==> src/rtl/cache_cmd_dispatch_pkg.sv <==
// Shared definitions for the L1 trace command dispatcher: trace codes, cache ops,
// dispatcher states, statistic selectors and small decode helpers.
package cache_cmd_dispatch_pkg;

  localparam int TagAddr_size   = 12;
  localparam int IndexAddr_size = 14;
  localparam int ByteAddr_size  = 6;
  localparam int TraceAddr_size = TagAddr_size + IndexAddr_size + ByteAddr_size;
  localparam int StatCnt_size   = 32;

  typedef enum logic [3:0] {
    TC_READ   = 4'd0,
    TC_WRITE  = 4'd1,
    TC_IFETCH = 4'd2,
    TC_INVAL  = 4'd3,
    TC_SNOOP  = 4'd4,
    TC_CLEAR  = 4'd8,
    TC_PRINT  = 4'd9
  } trace_cmd_t;

  typedef enum logic [2:0] {
    OP_RD     = 3'd0,
    OP_WR     = 3'd1,
    OP_IFETCH = 3'd2,
    OP_INVAL  = 3'd3,
    OP_SNOOP  = 3'd4
  } cache_op_t;

  typedef enum logic [2:0] {
    ST_IDLE,
    ST_ISSUE,
    ST_WAIT,
    ST_CLEAR,
    ST_PRINT
  } disp_state_t;

  localparam logic [2:0] STAT_DRD    = 3'd0;
  localparam logic [2:0] STAT_DWR    = 3'd1;
  localparam logic [2:0] STAT_DHIT   = 3'd2;
  localparam logic [2:0] STAT_DMISS  = 3'd3;
  localparam logic [2:0] STAT_IFETCH = 3'd4;
  localparam logic [2:0] STAT_IHIT   = 3'd5;
  localparam logic [2:0] STAT_IMISS  = 3'd6;
  localparam logic [2:0] STAT_BAD    = 3'd7;

  // Codes 0-4 become cache requests; 8 and 9 are sequencing commands.
  function automatic logic cmd_is_mem(input logic [3:0] code);
    return code <= 4'd4;
  endfunction

  function automatic logic cmd_is_bad(input logic [3:0] code);
    return !(cmd_is_mem(code) || code == TC_CLEAR || code == TC_PRINT);
  endfunction

  function automatic cache_op_t cmd_to_op(input logic [3:0] code);
    cache_op_t op;
    case (code)
      TC_WRITE:  op = OP_WR;
      TC_IFETCH: op = OP_IFETCH;
      TC_INVAL:  op = OP_INVAL;
      TC_SNOOP:  op = OP_SNOOP;
      default:   op = OP_RD;
    endcase
    return op;
  endfunction

endpackage

==> src/rtl/cache_cmd_dispatch_fifo.sv <==
// Synchronous command FIFO (no bypass); a push when full is refused even with a pop.
module cmd_fifo #(
  parameter int WIDTH = 36,
  parameter int DEPTH = 4
) (
  input  logic             clk,
  input  logic             rst_n,
  input  logic             push,
  input  logic [WIDTH-1:0] din,
  input  logic             pop,
  output logic [WIDTH-1:0] dout,
  output logic             full,
  output logic             empty
);

  localparam int AW = $clog2(DEPTH);

  logic [WIDTH-1:0] mem [DEPTH];
  logic [AW:0]      wr_ptr;
  logic [AW:0]      rd_ptr;
  logic             do_push;
  logic             do_pop;

  // Pointers carry one wrap bit so full and empty can be told apart.
  assign empty   = (wr_ptr == rd_ptr);
  assign full    = (wr_ptr[AW] != rd_ptr[AW]) && (wr_ptr[AW-1:0] == rd_ptr[AW-1:0]);
  assign do_push = push && !full;
  assign do_pop  = pop && !empty;
  assign dout    = mem[rd_ptr[AW-1:0]];

  always_ff @(posedge clk or negedge rst_n) begin
    if (!rst_n) begin
      wr_ptr <= '0;
      rd_ptr <= '0;
    end else begin
      if (do_push) wr_ptr <= wr_ptr + 1'b1;
      if (do_pop)  rd_ptr <= rd_ptr + 1'b1;
    end
  end

  always_ff @(posedge clk) begin
    if (do_push) mem[wr_ptr[AW-1:0]] <= din;
  end

endmodule

==> src/rtl/cache_cmd_dispatch.sv <==
// Trace command dispatcher for the split L1 caches: decodes commands, issues one cache
// request at a time and keeps saturating statistics. Define CMD_FIFO_EN for a command FIFO.
module cache_cmd_dispatch
  import cache_cmd_dispatch_pkg::*;
#(
  parameter int ADDR_W = TraceAddr_size,
  parameter int TAG_W  = TagAddr_size,
  parameter int IDX_W  = IndexAddr_size,
  parameter int BYTE_W = ByteAddr_size,
  parameter int CNT_W  = StatCnt_size
`ifdef CMD_FIFO_EN
  ,
  parameter int FIFO_DEPTH = 4
`endif
) (
  input  logic              clk,
  input  logic              rst_n,
  input  logic              cmd_valid,
  output logic              cmd_ready,
  input  logic [3:0]        cmd_code,
  input  logic [ADDR_W-1:0] cmd_addr,
  output logic              req_valid,
  input  logic              req_ready,
  output logic              req_sel,
  output logic [2:0]        req_op,
  output logic [TAG_W-1:0]  req_tag,
  output logic [IDX_W-1:0]  req_index,
  output logic [BYTE_W-1:0] req_byte,
  input  logic              resp_valid,
  input  logic              resp_hit,
  output logic              clear_o,
  output logic              print_req,
  input  logic              print_done,
  output logic              bad_cmd,
  input  logic [2:0]        stat_sel,
  output logic [CNT_W-1:0]  stat_data
);

  disp_state_t       state_q;
  disp_state_t       state_d;
  logic              src_valid;
  logic [3:0]        src_code;
  logic [ADDR_W-1:0] src_addr;
  logic              src_take;
  logic              bad_take;
  logic              resp_fire;
  cache_op_t         op_q;
  logic [CNT_W-1:0]  cnt [8];

`ifdef CMD_FIFO_EN
  localparam int CMD_W = 4 + ADDR_W;

  logic             fifo_full;
  logic             fifo_empty;
  logic [CMD_W-1:0] fifo_dout;

  cmd_fifo #(
    .WIDTH(CMD_W),
    .DEPTH(FIFO_DEPTH)
  ) u_cmd_fifo (
    .clk   (clk),
    .rst_n (rst_n),
    .push  (cmd_valid && cmd_ready),
    .din   ({cmd_code, cmd_addr}),
    .pop   (src_take),
    .dout  (fifo_dout),
    .full  (fifo_full),
    .empty (fifo_empty)
  );

  assign cmd_ready             = rst_n && !fifo_full;
  assign src_valid             = !fifo_empty;
  assign {src_code, src_addr}  = fifo_dout;
`else
  assign cmd_ready = rst_n && (state_q == ST_IDLE);
  assign src_valid = cmd_valid;
  assign src_code  = cmd_code;
  assign src_addr  = cmd_addr;
`endif

  assign bad_take  = src_take && cmd_is_bad(src_code);
  assign resp_fire = (state_q == ST_WAIT) && resp_valid;
  assign req_op    = op_q;
  assign stat_data = cnt[stat_sel];

  function automatic logic [CNT_W-1:0] sat_inc(input logic [CNT_W-1:0] v);
    return (&v) ? v : v + 1'b1;
  endfunction

  always_ff @(posedge clk or negedge rst_n) begin
    if (!rst_n) state_q <= ST_IDLE;
    else        state_q <= state_d;
  end

  always_comb begin
    state_d = state_q;
    case (state_q)
      ST_IDLE: begin
        if (src_valid) begin
          if (cmd_is_mem(src_code))       state_d = ST_ISSUE;
          else if (src_code == TC_CLEAR)  state_d = ST_CLEAR;
          else if (src_code == TC_PRINT)  state_d = ST_PRINT;
        end
      end
      ST_ISSUE: if (req_ready)  state_d = ST_WAIT;
      ST_WAIT:  if (resp_valid) state_d = ST_IDLE;
      ST_CLEAR: state_d = ST_IDLE;
      ST_PRINT: if (print_done) state_d = ST_IDLE;
      default:  state_d = ST_IDLE;
    endcase
  end

  always_comb begin
    src_take  = (state_q == ST_IDLE) && src_valid;
    req_valid = (state_q == ST_ISSUE);
    clear_o   = (state_q == ST_CLEAR);
    print_req = (state_q == ST_PRINT);
  end

  // Request fields are captured at acceptance and held until the next request.
  always_ff @(posedge clk or negedge rst_n) begin
    if (!rst_n) begin
      req_sel   <= 1'b0;
      op_q      <= OP_RD;
      req_tag   <= '0;
      req_index <= '0;
      req_byte  <= '0;
      bad_cmd   <= 1'b0;
    end else begin
      bad_cmd <= bad_take;
      if (src_take && cmd_is_mem(src_code)) begin
        req_sel   <= (src_code == TC_IFETCH);
        op_q      <= cmd_to_op(src_code);
        req_tag   <= src_addr[ADDR_W-1 -: TAG_W];
        req_index <= src_addr[BYTE_W +: IDX_W];
        req_byte  <= src_addr[BYTE_W-1:0];
      end
    end
  end

  // Only RD/WR/IFETCH responses count; INVAL and SNOOP leave statistics untouched.
  always_ff @(posedge clk or negedge rst_n) begin
    if (!rst_n) begin
      for (int i = 0; i < 8; i++) cnt[i] <= '0;
    end else if (state_q == ST_CLEAR) begin
      for (int i = 0; i < 8; i++) cnt[i] <= '0;
    end else begin
      if (bad_take) cnt[STAT_BAD] <= sat_inc(cnt[STAT_BAD]);
      if (resp_fire) begin
        if (!req_sel && (op_q == OP_RD || op_q == OP_WR)) begin
          if (op_q == OP_RD) cnt[STAT_DRD] <= sat_inc(cnt[STAT_DRD]);
          else               cnt[STAT_DWR] <= sat_inc(cnt[STAT_DWR]);
          if (resp_hit) cnt[STAT_DHIT]  <= sat_inc(cnt[STAT_DHIT]);
          else          cnt[STAT_DMISS] <= sat_inc(cnt[STAT_DMISS]);
        end else if (req_sel && op_q == OP_IFETCH) begin
          cnt[STAT_IFETCH] <= sat_inc(cnt[STAT_IFETCH]);
          if (resp_hit) cnt[STAT_IHIT]  <= sat_inc(cnt[STAT_IHIT]);
          else          cnt[STAT_IMISS] <= sat_inc(cnt[STAT_IMISS]);
        end
      end
    end
  end

endmodule

==> config.mk <==
export PLATFORM = asap7
export DESIGN_NAME = cache_cmd_dispatch
export DESIGN_NICKNAME = d
export VERILOG_FILES = /design/src/rtl/cache_cmd_dispatch_pkg.sv /design/src/rtl/cache_cmd_dispatch_fifo.sv /design/src/rtl/cache_cmd_dispatch.sv
export SDC_FILE = /design/constraint.sdc
export NUM_CORES = 1
export LEC_CHECK = 0
export BUFFER_PORTS_ARGS = -buffer_cell BUFx3_ASAP7_75t_R
export CORE_AREA = 1 1 30.1 30.3
export CORNER = BC
export CTS_CLUSTER_SIZE = 12
export DETAILED_ROUTE_END_ITERATION = 12
export DIE_AREA = 0 0 31.1 31.3
export GPL_TIMING_DRIVEN = 1
export PLACE_DENSITY = 0.51
export SLEW_MARGIN = 20
export SYNTH_ARGS = -nofsm -noshare
export SYNTH_HDL_FRONTEND = slang
export SYNTH_SLANG_ARGS = --single-unit
==> constraint.sdc <==
# times in ps, capacitances in fF
create_clock -name clk -period 290 [get_ports clk]
set_input_delay 29 -clock clk [delete_from_list [all_inputs] [get_ports clk]]
set_output_delay 29 -clock clk [all_outputs]
set_load 3 [all_outputs]
==> asap7_excerpts/config.mk <==
# Some lines of asap7/config.mk
# The design's config.mk overrides what is set with ?=.
export DONT_USE_CELLS          = *x1p*_ASAP7* *xp*_ASAP7*
export DONT_USE_CELLS          += SDF* ICG*
export IO_PLACER_H             ?= M4
export IO_PLACER_V             ?= M5
export MIN_ROUTING_LAYER       ?= M2
export MIN_CLK_ROUTING_LAYER   ?= M4
export MAX_ROUTING_LAYER       ?= M7
==> asap7_excerpts/tech.lef <==
# Some lines of asap7/lef/asap7_tech_1x_201209.lef
LAYER M2
  TYPE ROUTING ;
  DIRECTION HORIZONTAL ;
  WIDTH 0.018 ;
  PITCH 0.045 0.036 ;
END M2
LAYER M3
  TYPE ROUTING ;
  DIRECTION VERTICAL ;
  PITCH 0.036 ;
  WIDTH 0.018 ;
END M3
LAYER M4
  TYPE ROUTING ;
  DIRECTION HORIZONTAL ;
  PITCH 0.048 ;
  WIDTH 0.024 ;
END M4
LAYER M5
  TYPE ROUTING ;
  DIRECTION VERTICAL ;
  PITCH 0.048 ;
  WIDTH 0.024 ;
END M5
LAYER M6
  TYPE ROUTING ;
  DIRECTION HORIZONTAL ;
  PITCH 0.064 ;
  WIDTH 0.032 ;
END M6
LAYER M7
  TYPE ROUTING ;
  DIRECTION VERTICAL ;
  PITCH 0.064 ;
  WIDTH 0.032 ;
  TYPE ROUTING ;
  DIRECTION VERTICAL ;
END M7
# Some lines of asap7/lef/asap7sc7p5t_28_R_1x_220121a.lef
SITE asap7sc7p5t
  CLASS CORE ;
  SIZE 0.054 BY 0.270 ;
END asap7sc7p5t
==> asap7_excerpts/setRC.tcl <==
# Some lines of asap7/setRC.tcl
# Resistance in kohm and capacitance in fF, per um of wire. Final timing uses extracted values instead.
set_layer_rc -layer M2 -resistance 4.62311E-02 -capacitance 1.84542E-01
set_layer_rc -layer M3 -resistance 3.63251E-02 -capacitance 1.53955E-01
set_layer_rc -layer M4 -resistance 2.03083E-02 -capacitance 1.89434E-01
set_layer_rc -layer M5 -resistance 1.93005E-02 -capacitance 1.71593E-01
set_layer_rc -layer M6 -resistance 1.18619E-02 -capacitance 1.76146E-01
set_layer_rc -layer M7 -resistance 1.25311E-02 -capacitance 1.47030E-01
set_wire_rc -signal -resistance 3.23151E-02 -capacitance 1.73323E-01
set_wire_rc -clock -resistance 5.13971E-02 -capacitance 1.44549E-01
==> asap7_excerpts/cells.lib <==
/* Excerpt of the cell library that the flow read, with its values unchanged. Cells: for some kinds
   of gate, the type with the most total area after synthesis of run 1. Some cells of the worst
   setup path after layout of run 1 are included. Delay tables are given for some arcs of that path,
   cut to the rows and columns near its slews and loads. Of an arc's conditions, only those that set
   its delay on the path are kept. The other tables are samples, cut to their first index points.
   All files have the units and conditions of the first. Other cells, attributes and tables are
   omitted. */
/* asap7/lib/NLDM/asap7sc7p5t_AO_RVT_FF_nldm_211120.lib.gz */
library (asap7sc7p5t_AO_RVT_FF_nldm_211120) {
  delay_model : table_lookup;
  capacitive_load_unit (1,ff);
  leakage_power_unit : "1pW";
  time_unit : "1ps";
  voltage_unit : "1V";
  nom_temperature : 0;
  nom_voltage : 0.77;
  operating_conditions (PVT_0P77V_0C) {
    process : 1;
    temperature : 0;
    voltage : 0.77;
  }
  lu_table_template (delay_template_7x7_x1) {
    variable_1 : input_net_transition;
    variable_2 : total_output_net_capacitance;
  }
  cell (AO21x1_ASAP7_75t_R) {
    area : 0.08748;
    leakage_power () {
      value : 82.0151;
    }
    pin (Y) {
      direction : output;
      function : "(A1 * A2) + (B)";
    }
    pin (A1) {
      direction : input;
      capacitance : 0.620008;
    }
    pin (A2) {
      direction : input;
      capacitance : 0.634173;
    }
    pin (B) {
      direction : input;
      capacitance : 0.634463;
    }
  }
  cell (AOI22x1_ASAP7_75t_R) {
    area : 0.1458;
    pin (Y) {
      direction : output;
      function : "(!A1 * !B1) + (!A1 * !B2) + (!A2 * !B1) + (!A2 * !B2)";
      timing () {
        related_pin : "B1";
        timing_sense : negative_unate;
        timing_type : combinational;
        when : "(!A1 * A2 * B2)";
        cell_rise (delay_template_7x7_x1) {
          index_1 ("5, 10, 20, 40");
          index_2 ("0.72, 1.44");
          values ( \
            "9.34232, 11.2018", \
            "10.5773, 12.4419", \
            "12.6833, 14.7445", \
            "15.7451, 18.2002" \
          );
        }
      }
    }
    pin (A1) {
      direction : input;
      capacitance : 1.19891;
    }
    pin (A2) {
      direction : input;
      capacitance : 1.33496;
    }
    pin (B1) {
      direction : input;
      capacitance : 1.10319;
    }
    pin (B2) {
      direction : input;
      capacitance : 1.24856;
    }
  }
}
/* asap7/lib/NLDM/asap7sc7p5t_SIMPLE_RVT_FF_nldm_211120.lib.gz */
library (asap7sc7p5t_SIMPLE_RVT_FF_nldm_250407) {
  lu_table_template (delay_template_7x7) {
    variable_1 : input_net_transition;
    variable_2 : total_output_net_capacitance;
  }
  cell (OR3x1_ASAP7_75t_R) {
    area : 0.08748;
    cell_leakage_power : 72.8067;
    leakage_power () {
      value : 72.8067;
    }
    pin (Y) {
      direction : output;
      function : "(A) + (B) + (C)";
    }
    pin (A) {
      direction : input;
      capacitance : 0.653695;
    }
    pin (B) {
      direction : input;
      capacitance : 0.613187;
    }
    pin (C) {
      direction : input;
      capacitance : 0.646268;
    }
  }
  cell (OR4x1_ASAP7_75t_R) {
    area : 0.10206;
    pin (Y) {
      direction : output;
      function : "(A) + (B) + (C) + (D)";
      timing () {
        related_pin : "C";
        timing_sense : positive_unate;
        timing_type : combinational;
        cell_fall (delay_template_7x7) {
          index_1 ("20, 40");
          index_2 ("1.44, 2.88, 5.76, 11.52, 23.04");
          values ( \
            "30.5369, 35.2469, 43.1719, 57.2928, 84.2386", \
            "33.6204, 38.3894, 46.3987, 60.5524, 87.5018" \
          );
        }
      }
    }
    pin (A) {
      direction : input;
      capacitance : 0.65693;
    }
    pin (B) {
      direction : input;
      capacitance : 0.613645;
    }
    pin (C) {
      direction : input;
      capacitance : 0.612334;
    }
    pin (D) {
      direction : input;
      capacitance : 0.630443;
    }
  }
  cell (OR5x1_ASAP7_75t_R) {
    area : 0.11664;
    pin (Y) {
      direction : output;
      function : "(A) + (B) + (C) + (D) + (E)";
      timing () {
        related_pin : "E";
        timing_sense : positive_unate;
        timing_type : combinational;
        cell_fall (delay_template_7x7) {
          index_1 ("5, 10");
          index_2 ("0.72, 1.44");
          values ( \
            "31.5083, 34.6834", \
            "32.3439, 35.5111" \
          );
        }
      }
    }
    pin (A) {
      direction : input;
      capacitance : 0.56734;
    }
    pin (B) {
      direction : input;
      capacitance : 0.522478;
    }
    pin (C) {
      direction : input;
      capacitance : 0.520474;
    }
    pin (D) {
      direction : input;
      capacitance : 0.52088;
    }
    pin (E) {
      direction : input;
      capacitance : 0.561649;
    }
  }
}
/* asap7/lib/NLDM/asap7sc7p5t_SEQ_RVT_FF_nldm_220123.lib */
library (asap7sc7p5t_SEQ_RVT_FF_nldm_220123) {
  lu_table_template (delay_template_7x7) {
    variable_1 : input_net_transition;
    variable_2 : total_output_net_capacitance;
  }
  power_lut_template (passive_power_template_7x1) {
    variable_1 : input_transition_time;
  }
  cell (DFFASRHQNx1_ASAP7_75t_R) {
    area : 0.37908;
    leakage_power () {
      value : 190.671;
    }
    pin (QN) {
      direction : output;
      function : "IQN";
      timing () {
        related_pin : "CLK";
        timing_sense : non_unate;
        timing_type : rising_edge;
        cell_fall (delay_template_7x7) {
          index_1 ("5, 10");
          index_2 ("2.88, 5.76, 11.52");
          values ( \
            "46.7566, 56.3899, 71.9257", \
            "48.2945, 57.9249, 73.4601" \
          );
        }
      }
    }
    pin (CLK) {
      direction : input;
      capacitance : 0.503152;
      internal_power () {
        when : "(!D * !RESETN * !SETN * !QN)";
        rise_power (passive_power_template_7x1) {
          index_1 ("5, 10, 20");
          values ( \
            "0.3345, 0.32966, 0.324972" \
          );
        }
      }
    }
    pin (D) {
      direction : input;
      capacitance : 0.623429;
    }
    pin (RESETN) {
      direction : input;
      capacitance : 0.802909;
    }
    pin (SETN) {
      direction : input;
      capacitance : 1.16446;
    }
    ff (IQN,IQNN) {
      clear : "!SETN";
      clocked_on : "CLK";
      next_state : "!D";
      preset : "!RESETN";
    }
  }
}
Cells and area after synthesis of run 1, for the excerpt's cell types
Instances and area: DFFASRHQNx1 (count 296, area 112.208 µm²); AO21x1 (count 223, area 19.508 µm²); OR3x1 (count 199, area 17.409 µm²); OR4x1 (count 132, area 13.472 µm²); OR5x1 (count 47, area 5.482 µm²); AOI22x1 (count 5, area 0.729 µm²); types not in the excerpt (33) (count 1338, area 124.324 µm²); total (count 2240, area 293.131 µm²).

Slew, load and delay along the final worst setup path of run 1
With extracted wires. A load is pins plus wire; the timer also models wire resistance, so a delay can differ from the table's value at that load.

Path kind: reg-to-reg. Launch clock arrival: 74.9 ps.

Arcs: DFFASRHQNx1 (timing arc CLK->QN, edge in and out rise->fall, wire delay to the input 0.0 ps, input transition 9.9 ps, fanout 4, output load 3.73 fF, arc delay 51.0 ps); OR4x1 (timing arc C->Y, edge in and out fall->fall, wire delay to the input 0.1 ps, input transition 31.9 ps, fanout 8, output load 7.51 fF, arc delay 48.5 ps); OR5x1 (timing arc D->Y, edge in and out fall->fall, wire delay to the input 1.6 ps, input transition 46.1 ps, fanout 4, output load 4.52 fF, arc delay 50.0 ps); OR4x1 (timing arc C->Y, edge in and out fall->fall, wire delay to the input 0.6 ps, input transition 32.8 ps, fanout 2, output load 1.93 fF, arc delay 34.0 ps); OR2x2 (timing arc B->Y, edge in and out fall->fall, wire delay to the input 0.2 ps, input transition 17.3 ps, fanout 2, output load 1.76 fF, arc delay 20.4 ps); OR5x1 (timing arc E->Y, edge in and out fall->fall, wire delay to the input 0.1 ps, input transition 9.5 ps, fanout 1, output load 1.15 fF, arc delay 34.1 ps); AOI22x1 (timing arc B1->Y, edge in and out fall->rise, wire delay to the input 0.1 ps, input transition 14.1 ps, fanout 1, output load 0.71 fF, arc delay 11.4 ps).

Arrival: 327.1 ps. Required time: 344.5 ps. Slack: 17.5 ps.

==> impl_results.md, run 1 <==
* Crit-path cells: OR4x1 > OR5x1 > OR4x1 > OR2x2 > OR5x1 > AOI22x1
* Final wirelength at 8590 µm
* Period minus WS final at 273 ps
* First-pass GRT wire length at 12700 µm
* Status: complete, no violations
* Top cell type's share of synthesized area at 38.3%
* Slew Viols, Final at 0
* Final worst setup slack at 17.5 ps
* RSZ-0062 raised after global routing: false
* Vias in the first global route at 21272
* # rows at 108
* Share of cells above drive strength 1 at 30.9%
* Hold WC Path Type: in -> reg
* DRT antenna net count at 0
* Worst vdd ir at 6.58 mV
* Core area at 847 µm²
* Clock Skews at 10.9 ps
* TritonCTS Buffers at 28
* #FFs+latches synth at 296
* Critical path arrival at 327 ps
* Final #Nets at 2880
* DRC errors left at 0
* Most common cell in the netlist: DFFASRHQNx1
* Placed insts at 2918
* Final Cycle Share at 94.0%
* Sequential fraction of the synthesis area at 38.3%
* # IOs at 119
* Clock sinks at 296
* Startpoint types: register
* Slowest CP cell: DFFASRHQNx1
* First-pass iteration count of the detailed router at 4
* Setup CP Type: reg -> reg
* I/O Buffers at 118
* Largest net degree at the start of global routing at 80
* CTS tree: done
* Mapped cell area at 293 µm²
* Starting Density at 34.6%
* Die H at 31.3 µm
* Setup WS pre-CTS at 23.4 ps
* Fin area at 347 µm²
* Mean number of vias per cell at 7.84
* FMAX at 3670 MHz
* Worst Path Required at 345 ps
* Dpl hpwl at 6290 µm
* Post-synth top area cell: DFFASRHQNx1
* Slowest stage delay, CP at 51 ps
* Avg WL per Cell at 2.77 µm
* CP max FO at 8
* Static leakage at 196 nW
* Post-Layout Cell Count at 3105
* Max_slew headroom at 30.1%
* Routed via count at 24344
* Synthesis warning total at 1
* Synth cell types at 39
* Post-DP Area at 327 µm²
* Final hold violations at 0
* Clk Latency, worst-skew pair at 77 ps
* Final setup violation count at 0
* Die area at 973 µm²
* DRT iter0 DRCs at 587
* Max cap viols at 0
* Clk buf depth at 3
* Top cells by area, synth: DFFASRHQNx1 38%, AO21x1 6.7%, OR3x1 5.9%
* Synthesized area per cell at 0.131 µm²
* DIE WIDTH at 31.1 µm
* Prevailing post-synth register cell: DFFASRHQNx1
* Max H-tree Level at 1
* Gr ovfl total at 0
* Setup_tns at 0 ps
* Root buffer cell: BUFx8
* Worst Max-Slew Pin Slew at 224 ps
* Synth top cells by count: 296 x DFFASRHQNx1, 223 x AO21x1, 219 x INVx1
* Crit end category: register
* Area Growth Syn to Fin at 18.4%
* Post-Synthesis Cells at 2240
* Synth async-reset ratio at 100%
* Number of post-CTS setup repair buffers at 0
* Pwr/cell area at 16000 nW/µm²
* GPL Wtd Cong at 0.592
* Reg clk slew, reported paths at 10 ps
* # diodes at 0
* GR Util All Layers at 10.4%
[routing by layer]
| metal | routed length [µm] | global-route usage [%] | vias up |
|---|---|---|---|
| M1 | - | - | 8810 |
| M2 | 3530 | 25.9 | 13991 |
| M3 | 3980 | 20.1 | 1403 |
| M4 | 897 | 3.31 | 138 |
| M5 | 186 | 1.46 | 2 |
| M6 | 0 | 0 | 0 |
| M7 | 0 | 0 | - |
[cells in the final DEF (no fill, tap or decap), types with 65 or more instances in the layout]
master	n
AND2x2	65
OR2x2	65
BUFx3	245
OR4x1	132
OA21x2	115
DFFASRHQNx1	296
OAI21x1	131
NAND2x1	157
OR3x1	198
BUFx2	157
TIEHIx1	296
AO21x1	223
OA211x2	121
INVx1	218
NOR2x1	101
[kinds of logic after synthesis]
kind of cell               share of synthesized area [%]
xor gates and xnor gates                            2.46
and+or+nand+nor                                     26.7
AOI/OAI and AO/OA                                   25.2
buffers and inverters                               7.35
adders and majority gates                         0.0448
other                                             0.0149
DFF                                                 38.3
[sequential cells by signal (all words and copies together) (netlist names)]
signal / cells
cnt: 256
req_index: 14
req_tag: 12
req_byte: 6
req_op: 3
state_q: 3
bad_cmd: 1
req_sel: 1
[what timing repair did]
| action | CTS | global route |
|---|---|---|
| hold endpoints to repair | 94 | 0 |
| hold buffers | 157 | 0 |
| setup endpoints to repair | 1 | 0 |
| gates resized for setup | 1 | 0 |
[worst max-delay path, delay by kind of cell (launching register included)]
family / cells / cell delay [ps]
compound gates: 1 / 11
flops: 1 / 51
simple gates: 5 / 187
[final timing paths]
check                          from  endpoint  slack [ps]  cells past startpoint
setup / recovery            cnt[10]   cnt[29]          17                      6
hold reg to reg            cnt[127]  cnt[127]          42                      1
hold / removal             resp_hit   cnt[63]           6                      5
max in group asynchronous     rst_n    cnt[2]         189                      5
setup reg to reg            cnt[10]   cnt[29]          17                      6
min in group asynchronous     rst_n  cnt[151]          12                      5
[power breakdown]
group	switching (W)	internal, W
logic	0.00108	0.00101
clock network	0.000615	0.000873
registers	0.000320	0.00164
[through the flow]
stage	utilization (%)	power, W	hold slack (ps)
CTS	41.0	0.00556	0.0828
detailed placement	38.6	0.00392	34.5
global route	41.0	0.00573	4.10
global placement	38.6	0.00391	34.6
finish	41.0	0.00554	6.01
floorplan	-	0.00333	12.1
[area by class of cell]
| type | count | area [µm²] |
|---|---|---|
| clock buffer | 29 | 8.86 |
| fill | 4286 | 500 |
| timing repair buffer | 423 | 36.2 |
| multi-input combinational | 1570 | 159 |
| sequential | 296 | 112 |
| clock inverter | 1 | 0.0729 |
| tap | 271 | 7.90 |
| tie | 296 | 12.9 |
| inverter | 219 | 9.59 |
Power figures use the tool's default switching activity.
==> run 2, diff against run 1 <==
CELL_PAD_IN_SITES_DETAIL_PLACEMENT = 0   (was not set)
CELL_PAD_IN_SITES_GLOBAL_PLACEMENT = 2   (was not set)
PLACE_DENSITY = 0.7   (was 0.51)
==> impl_results.md, run 2 (same netlist as run 1, synthesis figures left out) <==
* Status: complete, no violations
* # diodes at 0
* Pwr Total at 0.00555 W
* RSZ-0062 raised after global routing: false
* Period minus WS final at 281 ps
* Die H at 31.3 µm
* # rows at 108
* TritonCTS Buffers at 28
* Area Growth Syn to Fin at 18.3%
* Largest net degree at the start of global routing at 56
* Fillers at 4412
* FF+latch area at 112 µm²
* GR Util All Layers at 10.6%
* Worst Max-Slew Pin Slew at 143 ps
* Clk Latency, worst-skew pair at 78 ps
* Max H-tree Level at 1
* Die area at 973 µm²
* Setup CP Type: reg -> reg
* Slew Viols, Final at 0
* Worst vdd ir at 6.31 mV
* Pwr/cell area at 16000 nW/µm²
* Mean number of vias per cell at 7.81
* # IOs at 119
* Setup_tns at 0 ps
* Clock Skews at 10.0 ps
* Max reg flops at 256
* Max_slew headroom at 55.2%
* Final #Nets at 2880
* Critical R2R Launch: cnt[34]
* CTS tree: done
* Crit end category: register
* Post-DP Area at 327 µm²
* Root buffer cell: BUFx8
* Critical path arrival at 341 ps
* Hold WC Path Type: in -> reg
* Reg with most FFs: cnt
* Clock sinks at 296
* Static leakage at 195 nW
* Startpoint types: register
* Avg WL per Cell at 2.84 µm
* Largest regs: cnt: 256 flops, req_index: 14 flops, req_tag: 12 flops
* Final setup violation count at 0
* Vias in the first global route at 21201
* Share of cells above drive strength 1 at 30.9%
* I/O Buffers at 118
* Critical path origin: cnt[34]
* Reg clk slew, reported paths at 10 ps
* Gr ovfl total at 0
* Final Cycle Share at 97.0%
* Fin area at 347 µm²
* DRC errors left at 0
* Final hold violations at 0
* GPL Wtd Cong at 0.591
* Dpl hpwl at 6480 µm
* DRT iter0 DRCs at 611
* Highest-count cells in the layout ignoring fill and taps: 296 x DFFASRHQNx1, 296 x TIEHIx1, 246 x BUFx3, 223 x AO21x1, 219 x INVx1
* Starting Density at 34.6%
* First-pass GRT wire length at 12900 µm
* Hold Crit Start: resp_hit
* Worst Path Required at 349 ps
* DIE WIDTH at 31.1 µm
* First-pass iteration count of the detailed router at 4
* Clk buf depth at 3
* Final wirelength at 8830 µm
* Max cap viols at 0
* Multi-input logic area at 159 µm²
* Routed via count at 24249
* Core area at 847 µm²
* FMAX at 3560 MHz
* DRT antenna net count at 0
* CP max FO at 18
-- run 2: final timing paths --
check / endpoint / slack (ps) / depth (start not counted)
max: cnt[38] / 9 / 7
min: cnt[63] / 4 / 5
max reg2reg: cnt[38] / 9 / 7
min reg2reg: cnt[222] / 41 / 1
max in group asynchronous: cnt[39] / 218 / 5
min in group asynchronous: cnt[104] / 11 / 5
-- run 2: worst max-delay path, cell delays in order, from the launching register on --
cell         delay [ps]
DFFASRHQNx1          52
OR5x1                48
OR2x2                32
OR3x1                40
OAI21x1              18
BUFx3                28
OR3x1                22
AND3x1               19
-- run 2: timing repair --
item | CTS | global route
hold buffers | 156 | 0
setup buffers | 0 | 0
gates resized for setup | 0 | 0
endpoints found under the hold margin | 106 | 0
-- run 2: stage by stage --
step | hold WS, ps | utilization [%] | setup slack, ps | instances
2_1_floorplan | 12.1 | - | 22.4 | 2535
3_3_place_gp | 33.7 | 38.6 | 18.0 | 2919
3_5_place_dp | 34.3 | 38.6 | 17.5 | 2919
4_1_cts | 0.706 | 40.9 | 13.7 | 3105
5_1_grt | 2.26 | 40.9 | 2.87 | 3105
6_report | 4.34 | 40.9 | 8.71 | 3105
-- run 2: per-layer routing --
metal | wire length, µm | vias to the layer above | GRT usage, %
M1 | - | 8810 | -
M2 | 3680 | 14025 | 27.0
M3 | 4160 | 1314 | 20.8
M4 | 851 | 98 | 2.90
M5 | 142 | 2 | 1.35
M6 | 0 | 0 | 0
M7 | 0 | - | 0
-- run 2: report_power, final --
part           internal [W]  switching (W)
registers           0.00164       0.000313
logic               0.00101        0.00109
clock network      0.000873       0.000622
-- run 2: cell type report --
class / instances / area share (%)
sequential: 296 / 32.3
clock buffer: 29 / 2.56
inverter: 219 / 2.76
clock inverter: 1 / 0.0210
tap: 271 / 2.28
tie: 296 / 3.73
multi-input combinational: 1570 / 45.9
timing repair buffer: 423 / 10.4
==> run 3, diff against run 2 <==
clock period = 280 ps   (was 290 ps; I/O delays follow)
==> impl_results.md, run 3 (same netlist as run 1, synthesis figures left out) <==
* First-pass iteration count of the detailed router at 4
* I/O Buffers at 118
* Clock sinks at 296
* Critical path origin: state_q[0]
* Failing checks: negative setup slack
* Final wirelength at 8880 µm
* Setup_tns at -73.3 ps
* CTS tree: done
* Root buffer cell: BUFx8
* Static leakage at 204 nW
* Clock Skews at 9.60 ps
* Fillers at 4317
* Final setup violation count at 16
* Placed insts at 2961
* Mean number of vias per cell at 7.86
* Status: finished, violations left
* Slowest stage delay, CP at 55 ps
* GRT M3 Usage at 21.1%
* Hold Crit Start: cmd_code[0]
* Clk Latency, worst-skew pair at 78 ps
* TritonCTS Buffers at 28
* DRC errors left at 0
* Starting Density at 34.6%
* # rows at 108
* Max H-tree Level at 1
* Final #Nets at 2944
* Most frequent CP cell: NAND2x1
* Slew Viols, Final at 0
* GR Util M2 at 27.6%
* Critical path arrival at 360 ps
* # diodes at 0
* Clk buf depth at 3
* Highest-count cells in the layout ignoring fill and taps: 296 x DFFASRHQNx1, 296 x TIEHIx1, 287 x BUFx3, 223 x AO21x1, 218 x INVx1
* DRT antenna net count at 0
* Critical R2R Launch: state_q[0]
* Dpl hpwl at 6520 µm
* Max_slew headroom at 37.5%
* Reg clk slew, reported paths at 10 ps
* Slowest CP cell: DFFASRHQNx1
* Post-Layout Cell Count at 3169
* Gr ovfl total at 0
* Core area at 847 µm²
* CP max FO at 109
* Area Growth Syn to Fin at 20.3%
* Gr busiest metal: M2
* Final Cycle Share at 104%
* Final hold violations at 0
* Startpoint types: register
* Crit-path cells: OR3x4 > BUFx24 > BUFx12f > NAND2x1 > AO21x1 > NAND2x1
* Fin util at 41.6%
* Die area at 973 µm²
* Pwr Total at 0.00582 W
* Share of cells above drive strength 1 at 32.5%
* Crit end category: register
* RSZ-0062 raised after global routing: false
* GR Util All Layers at 10.7%
* Hold WC Path Type: in -> reg
* Worst Max-Slew Pin Slew at 200 ps
* Period minus WS final at 291 ps
* Avg WL per Cell at 2.80 µm
* Routed via count at 24900
* # IOs at 119
* First-pass GRT wire length at 13000 µm
* Pwr/cell area at 16500 nW/µm²
* DIE WIDTH at 31.1 µm
* Final worst setup slack at -10.7 ps
* FMAX at 3440 MHz
* Worst vdd ir at 6.57 mV
* Max reg flops at 256
* Setup CP Type: reg -> reg
* Die H at 31.3 µm
* DRT iter0 DRCs at 694
* Vias in the first global route at 21601
* Worst Path Required at 349 ps
* Max cap viols at 0
* GPL Wtd Cong at 0.586
* Largest net degree at the start of global routing at 110
* Reg with most FFs: cnt
* Largest regs: cnt: 256 flops, req_index: 14 flops, req_tag: 12 flops
* Setup WS pre-CTS at 17.6 ps
* M4 Use GR at 2.36%
run 3: cell types whose count changed in the layout (fill, tap and decap cells not counted):
cell	before	now
OR3x1	198	197
BUFx2	156	178
INVx1	219	218
AND2x2	65	64
BUFx6f	21	20
BUFx12f	0	1
OR3x2	1	2
BUFx24	0	1
AND2x4	0	1
INVx2	0	1
BUFx3	246	287
run 3: path summary, 6_finish.rpt:
kind                        endpoint  slack (ps)  cells past startpoint
max                         cnt[233]         -11                      6
max in group asynchronous   cnt[188]         206                      5
max reg2reg                 cnt[233]         -11                      6
min reg2reg                  cnt[52]          42                      1
min                        req_op[0]           6                      7
min in group asynchronous   cnt[227]           7                      5
run 3: area by class of cell:
class	count	area, µm²	share of cell area [%]
multi-input combinational	1570	159	45.2
inverter	219	9.59	2.72
sequential	296	112	31.8
timing repair buffer	487	41.7	11.8
tap	271	7.90	2.24
clock buffer	29	8.86	2.51
tie	296	12.9	3.67
clock inverter	1	0.0729	0.0207
run 3: critical path, delay by kind of cell, from the launching register on:
kind                   cells  cell delay [ps]
and+or+nand+nor            3               71
DFF                        1               55
AOI/OAI and AO/OA          1               18
buffers and inverters      2               67
run 3: timing repair:
action,4_1_cts,5_1_grt
endpoints found under the setup margin,1,11
endpoints found under the hold margin,102,0
hold buffers,178,0
gates resized for setup,0,5
setup buffers,0,1
run 3: where the power goes:
| part | internal [W] | total, W | switching [W] |
|---|---|---|---|
| Sequential | 0.00170 | 0.00199 | 0.000296 |
| Clock | 0.000906 | 0.00155 | 0.000648 |
| Combinational | 0.00109 | 0.00227 | 0.00118 |
| Total | 0.00369 | 0.00582 | 0.00213 |
run 3: through the flow:
| stage | hold WS (ps) | area (µm²) |
|---|---|---|
| 3_5_place_dp | 35.5 | 331 |
| 5_1_grt | 5.36 | 353 |
| 3_3_place_gp | 36.1 | 331 |
| 6_report | 6.27 | 353 |
| 4_1_cts | 0.00194 | 352 |
| 2_1_floorplan | 11.1 | 306 |
run 3: metal layers:
metal | vias up | wire [µm]
M1 | 8938 | -
M2 | 14435 | 3740
M3 | 1424 | 4240
M4 | 103 | 777
M5 | 0 | 123
M6 | 0 | 0
M7 | - | 0
